### src/rtl/enc_pkg.sv
// Shared MIPS encoding constants, op enum and field-packing helpers for the instruction encoder.
// ENC_DELAY_SLOT_PAD_EN adds the PAD state that writes a NOP after every branch/jump.
package enc_pkg;

  typedef enum logic [3:0] {
    OP_NOP     = 4'd0,
    OP_ADD     = 4'd1,
    OP_SUB     = 4'd2,
    OP_AND     = 4'd3,
    OP_OR      = 4'd4,
    OP_SLT     = 4'd5,
    OP_LW      = 4'd6,
    OP_SW      = 4'd7,
    OP_BEQ     = 4'd8,
    OP_BNE     = 4'd9,
    OP_ADDI    = 4'd10,
    OP_ANDI    = 4'd11,
    OP_ORI     = 4'd12,
    OP_SLTI    = 4'd13,
    OP_J       = 4'd14,
    OP_ILLEGAL = 4'd15
  } op_e;

  typedef enum logic [1:0] {
    ST_IDLE,
    ST_WORD
`ifdef ENC_DELAY_SLOT_PAD_EN
    , ST_PAD
`endif
  } state_e;

  localparam logic [5:0] OPC_RTYPE = 6'h00;
  localparam logic [5:0] OPC_J     = 6'h02;
  localparam logic [5:0] OPC_BEQ   = 6'h04;
  localparam logic [5:0] OPC_BNE   = 6'h05;
  localparam logic [5:0] OPC_ADDI  = 6'h08;
  localparam logic [5:0] OPC_SLTI  = 6'h0A;
  localparam logic [5:0] OPC_ANDI  = 6'h0C;
  localparam logic [5:0] OPC_ORI   = 6'h0D;
  localparam logic [5:0] OPC_LW    = 6'h23;
  localparam logic [5:0] OPC_SW    = 6'h2B;

  localparam logic [5:0] FUNCT_ADD = 6'h20;
  localparam logic [5:0] FUNCT_SUB = 6'h22;
  localparam logic [5:0] FUNCT_AND = 6'h24;
  localparam logic [5:0] FUNCT_OR  = 6'h25;
  localparam logic [5:0] FUNCT_SLT = 6'h2A;

  localparam logic [31:0] NOP_WORD = 32'h0000_0000;

  function automatic logic [31:0] pack_r(input logic [4:0] rs, input logic [4:0] rt,
                                         input logic [4:0] rd, input logic [5:0] funct);
    return {OPC_RTYPE, rs, rt, rd, 5'h00, funct};
  endfunction

  function automatic logic [31:0] pack_i(input logic [5:0] opc, input logic [4:0] rs,
                                         input logic [4:0] rt, input logic [15:0] imm);
    return {opc, rs, rt, imm};
  endfunction

  // Ops whose word is followed by a delay slot when padding is enabled.
  function automatic logic is_branch(input logic [3:0] op);
    return (op == OP_BEQ) || (op == OP_BNE) || (op == OP_J);
  endfunction

endpackage

### src/rtl/instr_format.sv
// Purely combinational packer: symbolic op and fields to a 32-bit MIPS word.
// Op 15 yields NOP_WORD with illegal raised; fields a format does not use are ignored.
module instr_format
  import enc_pkg::*;
(
  input  logic [3:0]  op,
  input  logic [4:0]  rs,
  input  logic [4:0]  rt,
  input  logic [4:0]  rd,
  input  logic [15:0] imm,
  input  logic [25:0] target,
  output logic [31:0] word,
  output logic        illegal
);

  // NOTE: every output gets a default before the case so no path can infer a latch.
  always_comb begin
    word    = NOP_WORD;
    illegal = 1'b0;
    case (op_e'(op))
      OP_NOP:     word = NOP_WORD;
      OP_ADD:     word = pack_r(rs, rt, rd, FUNCT_ADD);
      OP_SUB:     word = pack_r(rs, rt, rd, FUNCT_SUB);
      OP_AND:     word = pack_r(rs, rt, rd, FUNCT_AND);
      OP_OR:      word = pack_r(rs, rt, rd, FUNCT_OR);
      OP_SLT:     word = pack_r(rs, rt, rd, FUNCT_SLT);
      OP_LW:      word = pack_i(OPC_LW,   rs, rt, imm);
      OP_SW:      word = pack_i(OPC_SW,   rs, rt, imm);
      OP_BEQ:     word = pack_i(OPC_BEQ,  rs, rt, imm);
      OP_BNE:     word = pack_i(OPC_BNE,  rs, rt, imm);
      OP_ADDI:    word = pack_i(OPC_ADDI, rs, rt, imm);
      OP_ANDI:    word = pack_i(OPC_ANDI, rs, rt, imm);
      OP_ORI:     word = pack_i(OPC_ORI,  rs, rt, imm);
      OP_SLTI:    word = pack_i(OPC_SLTI, rs, rt, imm);
      OP_J:       word = {OPC_J, target};
      OP_ILLEGAL: illegal = 1'b1;
      default:    illegal = 1'b1;
    endcase
  end

endmodule

### src/rtl/instr_encoder.sv
// Sequential MIPS encoder/loader: valid/ready request in, one encoded word per
// memory write at consecutive addresses. ENC_DELAY_SLOT_PAD_EN enables NOP delay-slot padding.
module instr_encoder
  import enc_pkg::*;
#(
  parameter int ADDR_W    = 10,
  parameter int BASE_ADDR = 0
) (
  input  logic              clk,
  input  logic              reset,
  input  logic              in_valid,
  output logic              in_ready,
  input  logic [3:0]        in_op,
  input  logic [4:0]        in_rs,
  input  logic [4:0]        in_rt,
  input  logic [4:0]        in_rd,
  input  logic [15:0]       in_imm,
  input  logic [25:0]       in_target,
  output logic              imem_we,
  input  logic              imem_ready,
  output logic [ADDR_W-1:0] imem_addr,
  output logic [31:0]       imem_wdata,
  output logic              err_illegal,
  output logic              err_wrap
);

  state_e            state, state_nx;
  logic [ADDR_W-1:0] addr;
  logic [31:0]       wdata, wdata_nx;
  logic [31:0]       fmt_word;
  logic              fmt_illegal;
  logic              pad_due;
  logic              accept, hs, take;

  instr_format u_format (
    .op      (in_op),
    .rs      (in_rs),
    .rt      (in_rt),
    .rd      (in_rd),
    .imm     (in_imm),
    .target  (in_target),
    .word    (fmt_word),
    .illegal (fmt_illegal)
  );

  assign imem_we    = (state != ST_IDLE);
  assign imem_addr  = addr;
  assign imem_wdata = wdata;
  assign accept     = imem_we && imem_ready;
  assign in_ready   = (state == ST_IDLE) || ((state == ST_WORD) && imem_ready && !pad_due);
  assign hs         = in_valid && in_ready;
  assign take       = hs && !fmt_illegal;

  always_comb begin
    state_nx = state;
    wdata_nx = wdata;
    case (state)
      ST_IDLE: begin
        if (take) begin
          state_nx = ST_WORD;
          wdata_nx = fmt_word;
        end
      end
      ST_WORD: begin
        if (accept) begin
`ifdef ENC_DELAY_SLOT_PAD_EN
          if (pad_due) begin
            state_nx = ST_PAD;
            wdata_nx = NOP_WORD;
          end else
`endif
          if (take) begin
            state_nx = ST_WORD;
            wdata_nx = fmt_word;
          end else begin
            state_nx = ST_IDLE;
          end
        end
      end
`ifdef ENC_DELAY_SLOT_PAD_EN
      ST_PAD: begin
        if (accept) state_nx = ST_IDLE;
      end
`endif
      default: state_nx = ST_IDLE;
    endcase
  end

  // NOTE: sequential state uses non-blocking assignments so every register samples pre-edge values.
  always_ff @(posedge clk) begin
    if (reset) begin
      state       <= ST_IDLE;
      addr        <= ADDR_W'(BASE_ADDR);
      wdata       <= NOP_WORD;
      err_illegal <= 1'b0;
      err_wrap    <= 1'b0;
    end else begin
      state <= state_nx;
      wdata <= wdata_nx;
      if (accept) begin
        addr <= addr + ADDR_W'(1);
        if (&addr) err_wrap <= 1'b1;
      end
      if (hs && fmt_illegal) err_illegal <= 1'b1;
    end
  end

`ifdef ENC_DELAY_SLOT_PAD_EN
  // Remembers that the held word is a branch/jump and must be followed by a NOP.
  always_ff @(posedge clk) begin
    if (reset) begin
      pad_due <= 1'b0;
    end else if (take) begin
      pad_due <= is_branch(in_op);
    end else if (accept) begin
      pad_due <= 1'b0;
    end
  end
`else
  assign pad_due = 1'b0;
`endif

endmodule

### config.mk
export PLATFORM = ihp-sg13g2
export DESIGN_NAME = instr_encoder
export DESIGN_NICKNAME = d
export VERILOG_FILES = /design/src/rtl/enc_pkg.sv /design/src/rtl/instr_format.sv /design/src/rtl/instr_encoder.sv
export SDC_FILE = /design/constraint.sdc
export NUM_CORES = 1
export LEC_CHECK = 0
export BUFFER_PORTS_ARGS = -buffer_cell sg13g2_buf_2
export CORE_MARGIN = 30
export CORE_UTILIZATION = 46
export DETAILED_ROUTE_END_ITERATION = 8
export PLACE_DENSITY = 0.78
export SLEW_MARGIN = 20
export SYNTH_ARGS = -nofsm -noshare
export SYNTH_HDL_FRONTEND = slang
export SYNTH_SLANG_ARGS = --single-unit
### constraint.sdc
create_clock -name clk -period 0.9 [get_ports clk]
set_input_delay 0.135 -clock clk [delete_from_list [all_inputs] [get_ports clk]]
set_output_delay 0.135 -clock clk [all_outputs]
set_load 0.02 [all_outputs]
== Yosys cells after proc, flatten, opt, wreduce, memory -nomap -nowiden ==
Cells that the tools add are included.
Storage, ports and cells
  input bits: 65
  register bits: 46
  logic and storage cells: 46
Operators by class
  equal/unequal tests: 18
  reductions and logical operators: 13
  add/subtract/negate cells: 1
  mux-type cells: 9
Operators with widths (number)
  32-bit one-hot mux with 14 select lines: 1
  32-bit two-way mux: 2
  32-bit one-hot mux with 2 select lines: 1
  4-bit equality test, second input constant: 8
  4-bit by 3-bit equality test with 1-bit output, second input constant: 4
  11-bit AND reduction: 1
  10-bit by 1-bit adder with 10-bit output, second input constant: 1
  4-bit by 2-bit equality test with 1-bit output, second input constant: 2
  1-bit logical AND: 5
  4-bit by 1-bit equality test with 1-bit output, second input constant: 1
  2-bit two-way mux: 2
  2-bit inequality test, second input constant: 2
  2-bit one-hot mux with 2 select lines: 1
  2-bit AND reduction: 2
  2-bit nonzero test: 2
  2-bit by 1-bit equality test with 1-bit output, second input constant: 1
  2-bit logical NOT: 1
  1-bit two-way mux: 2
  1-bit logical NOT: 1
  1-bit logical OR: 1

== Logic depth before layout (Yosys ltp) ==
  depth in word-level cells: 8
  gate-level depth with buffers: 8

== Modules after synthesis ==
Synthesis repeated with hierarchy kept, for this count alone.
Unflattened totals
  cells, all modules: 336
  area, all modules: 4849.1 um^2
By module, submodules not included
  instr_encoder: area an instance 3636.1 um^2, seq. area each 2204.5 um^2, times used 1, cells each 201
  instr_format: area an instance 1213.0 um^2, seq. area each 0.0 um^2, times used 1, cells each 135

== Worst setup path after synthesis ==
OpenSTA, ideal clock, no wires.
  path kind: reg-to-reg
  start point: register state[0]
  end point: register wdata[0], in the netlist imem_wdata[0]
  cell stages (with the launch flop): 8
  path buffers: 3
  arrival: 0.939 ns
  setup time: 0.122 ns
  setup slack: -0.162 ns
  cells stage by stage: dfrbpq_1 nand2b_1 and3_1 buf_4 buf_8 buf_8 o21ai_1 nor2_1
Between the ends
  cells in the longest elaborated chain, start to end: 8
RTL lines
  start, declared: line instr_encoder.sv:27  | state_e state, state_nx;
  start signal, assigned: line instr_encoder.sv:98  | state <= state_nx;
  2-bit by 1-bit equality test with 1-bit output: line instr_encoder.sv:50  | assign in_ready = (state == ST_IDLE) || ((state == ST_WORD) && imem_ready && !pad_due);
  1-bit logical AND: line instr_encoder.sv:50
  1-bit logical OR *: line instr_encoder.sv:50
  via in_ready: line instr_encoder.sv:12  | output logic in_ready,
  1-bit logical AND *: line instr_encoder.sv:51  | assign hs = in_valid && in_ready;
  1-bit logical AND *: line instr_encoder.sv:52  | assign take = hs && !fmt_illegal;
  32-bit two-way mux *
  32-bit two-way mux
  32-bit one-hot mux with 2 select lines *: line instr_encoder.sv:57  | case (state)
  end signal, assigned: line instr_encoder.sv:99  | wdata <= wdata_nx;
  end, declared: line instr_encoder.sv:29  | logic [31:0] wdata, wdata_nx;
Mark *: on every way through the listed nets, which the timed path passes. The rest lies on a longest branch. The select of a mux whose other input is x is not followed.
A chain may end at the register's enable or synchronous reset.

== Worst setup path after layout ==
  start point: register addr[1], in the netlist imem_addr[1]
  end point: register addr[9], in the netlist imem_addr[9]
Between the ends
  cells in the longest elaborated chain, start to end: 1
RTL lines
  start, declared: line instr_encoder.sv:28  | logic [ADDR_W-1:0] addr;
  start signal, assigned: line instr_encoder.sv:93  | addr <= ADDR_W'(BASE_ADDR);
  start signal, assigned: line instr_encoder.sv:101  | addr <= addr + ADDR_W'(1);
  10-bit by 1-bit adder with 10-bit output: line instr_encoder.sv:101
No other way between the ends.

==> out/results.ini <==
[cts]
insertion_delay_ps=230
cts_buffers=9
htree_levels=3
clk_pin_slew_ps=50
clk_path_buf_depth=2
cts_hold_buf=0
root_buffer=buf_4
cts_tree=done
clkSinkCount=44

[outcome]
status=finished, violations left
violations=setup timing

[timing]
finalCritPeriodShare_pct=106
whs_ps=58.7
fmax_ghz=1.05
slew_headroom_pct=87.7
rsz0062_at_grt=yes
slew_viol_final=0
fin_ws_ps=-55.1
fin_crit_ps=955
finalHoldViolCount=0
finClkSkew_ps=7.32
worstMarginPinSlew_ps=308
drv_fanout=0
setup_violations=5

[global_routing]
grt_use_total_pct=6.57
grt_pass1_vias=2798
grt_pass1_wl_mm=19.0
antenna_found_initial=0
grt_max_degree=9
grt_overflow=0

[critical_path]
critPathRequiredTime_ps=1020
worstPathMaxFanout=2
arrival_ps=1070
start_kind=register
crit_type=reg -> reg
critPathCaptureType=register
rr_worst_depth=5

[die]
die_y_um=161
die_area_um2=26000
n_tap_cell=0
boundaryPins=111
rows=26
die-width_um=161
core_area_um2=9910
initial_core_util_pct=47.5

[placement]
dpl_worst_slack_ps=-164
place_area_um2=6360
io_buffers=109
gp_congestion=0.573
dp_hpwl_mm=10.9

[logic_synthesis]
yosysSeqAreaShare_pct=45.8
synthFlopType=dfrbpq_1
netlist_area_um2=4700
synth_area_leaders=dfrbpq_1 46%, a21oi_1 8.7%, o21ai_1 7.9%
yosysWarnings=1
synth_cells=308
ys_types=29
yosys-top-cells-count=45 x a21oi_1, 44 x dfrbpq_1, 41 x o21ai_1
yosysTopAreaCellShare_pct=45.8
synthMostInstantiatedCell=a21oi_1
synth-seq-cells=44
synth_area_leader_cell=dfrbpq_1
syn-mean-instance-area_um2=15.3

[pwr]
p_leak_nw=234
p_total_mw=4.47
swShare_pct=20.2
p_comb_share_pct=17.3
p_switching_uw=905
p_per_area_nw_per_um2=657
p_clk_share_pct=19.8
internal_power_mw=3.57
power_frac_seq_pct=62.9
ir_drop_uv=9500

[route]
drtIter0Drc=133
num_vias=2812
antenna_left=0
wl_metal2_mm=6.92
dr_wl_metal3_mm=5.96
vias_per_cell=5.39
drt-pass1-iter-count=4
routedWlPerCell_um=25.5
remaining_drc_errors=0
metal4_length_um=415
totalWireLength_mm=13.3

[cells_and_area]
fin_nets=582
synthToLayoutAreaGrowth_pct=44.9
layout-drive-gt1-share_pct=31.8
register_area_um2=2160
n_antenna_cell=0
final_util_pct=68.8
fillers=520
design_area_um2=6810
multi_input_area_um2=2210

[worst_hold_path]
worstHoldPathType=in -> reg
hold_depth=2

[run]
max-cap-violations=0

placed cells by master (no fill, tap or decap), types with 2 or more instances in the layout:
cell type	count
buf_2	120
a21oi_1	45
buf_1	45
tiehi	44
o21ai_1	41
dfrbpq_1	39
nor2_1	22
inv_1	18
a22oi_1	17
nand2_1	16
buf_4	15
buf_8	14
nor2b_1	12
nand3_1	11
mux2_1	10
xnor2_1	7
nand2b_1	6
and2_1	5
a221oi_1	5
nor3_2	5
dfrbpq_2	5
xor2_1	4
nor3_1	3
nand4_1	2
nor4_2	2
worst paths after layout:
kind	slack, ps	start	endpoint
max	-60	imem_addr[1]	imem_addr[9]
min	60	reset	err_wrap
max reg2reg	-60	imem_addr[1]	imem_addr[9]
min reg2reg	310	err_wrap	err_wrap
metal layers:
| layer | up-vias | GRT usage [%] | part of all wire (%) |
|---|---|---|---|
| Metal4 | 0 | 0 | 3.1 |
| Metal1 | 1486 | - | - |
| Metal5 | - | 0 | 0 |
| Metal3 | 82 | 10.3 | 45 |
| Metal2 | 1244 | 16.7 | 52 |
power by group through the flow:
stage | clock [mW] | sequential (mW) | combinational (mW)
6_report | 0.884 | 2.81 | 0.776
5_1_grt | 0.991 | 2.82 | 0.843
4_1_cts | 0.914 | 2.81 | 0.711
3_5_place_dp | 0 | 2.85 | 0.708
3_3_place_gp | 0 | 2.85 | 0.690
2_1_floorplan | 0 | 2.91 | 0.341
critical path: stages, from the launching register on:
cell	delay, ps
dfrbpq_2	190
nand3_1	110
buf_1	100
nor4_2	160
nand3_1	130
mux2_1	150
through the flow:
step	TNS, ps	cells
finish	-165	522
global route	-863	522
CTS	-494	513
detailed placement	-3750	496
global placement	-2440	496
floorplan	-1800	351
registers in the layout (all words and copies together), names as in the netlist:
name         count
imem_addr       10
err_wrap         1
state            1
imem_wdata      31
err_illegal      1
area by class of cell:
type,instances,share of cell area [%]
Multi-Input combinational cell,219,32.4
Sequential cell,44,31.8
Timing Repair Buffer,183,27.2
Tie cell,45,4.79
Clock buffer,12,2.24
Inverter,15,1.22
Clock inverter,4,0.319
logic make-up (layout without fill, tap and decap cells):
| logic type | count (synthesis) | after routing | share of synthesized area (%) |
|---|---|---|---|
| buffers and inverters | 43 | 214 | 8.14 |
| XOR/XNOR | 11 | 11 | 3.40 |
| AND/OR/NAND/NOR | 90 | 90 | 16.4 |
| flip-flops | 44 | 44 | 45.8 |
| AO/OA/AOI/OAI | 108 | 108 | 22.1 |
| other | 2 | 45 | 0.309 |
| multiplexers | 10 | 10 | 3.86 |
repair_timing:
action,CTS,global route
pin swaps,2,13
resized for setup,1,27
setup endpoints to repair,26,37
setup buffers,1,9
Power figures use the tool's default switching activity.
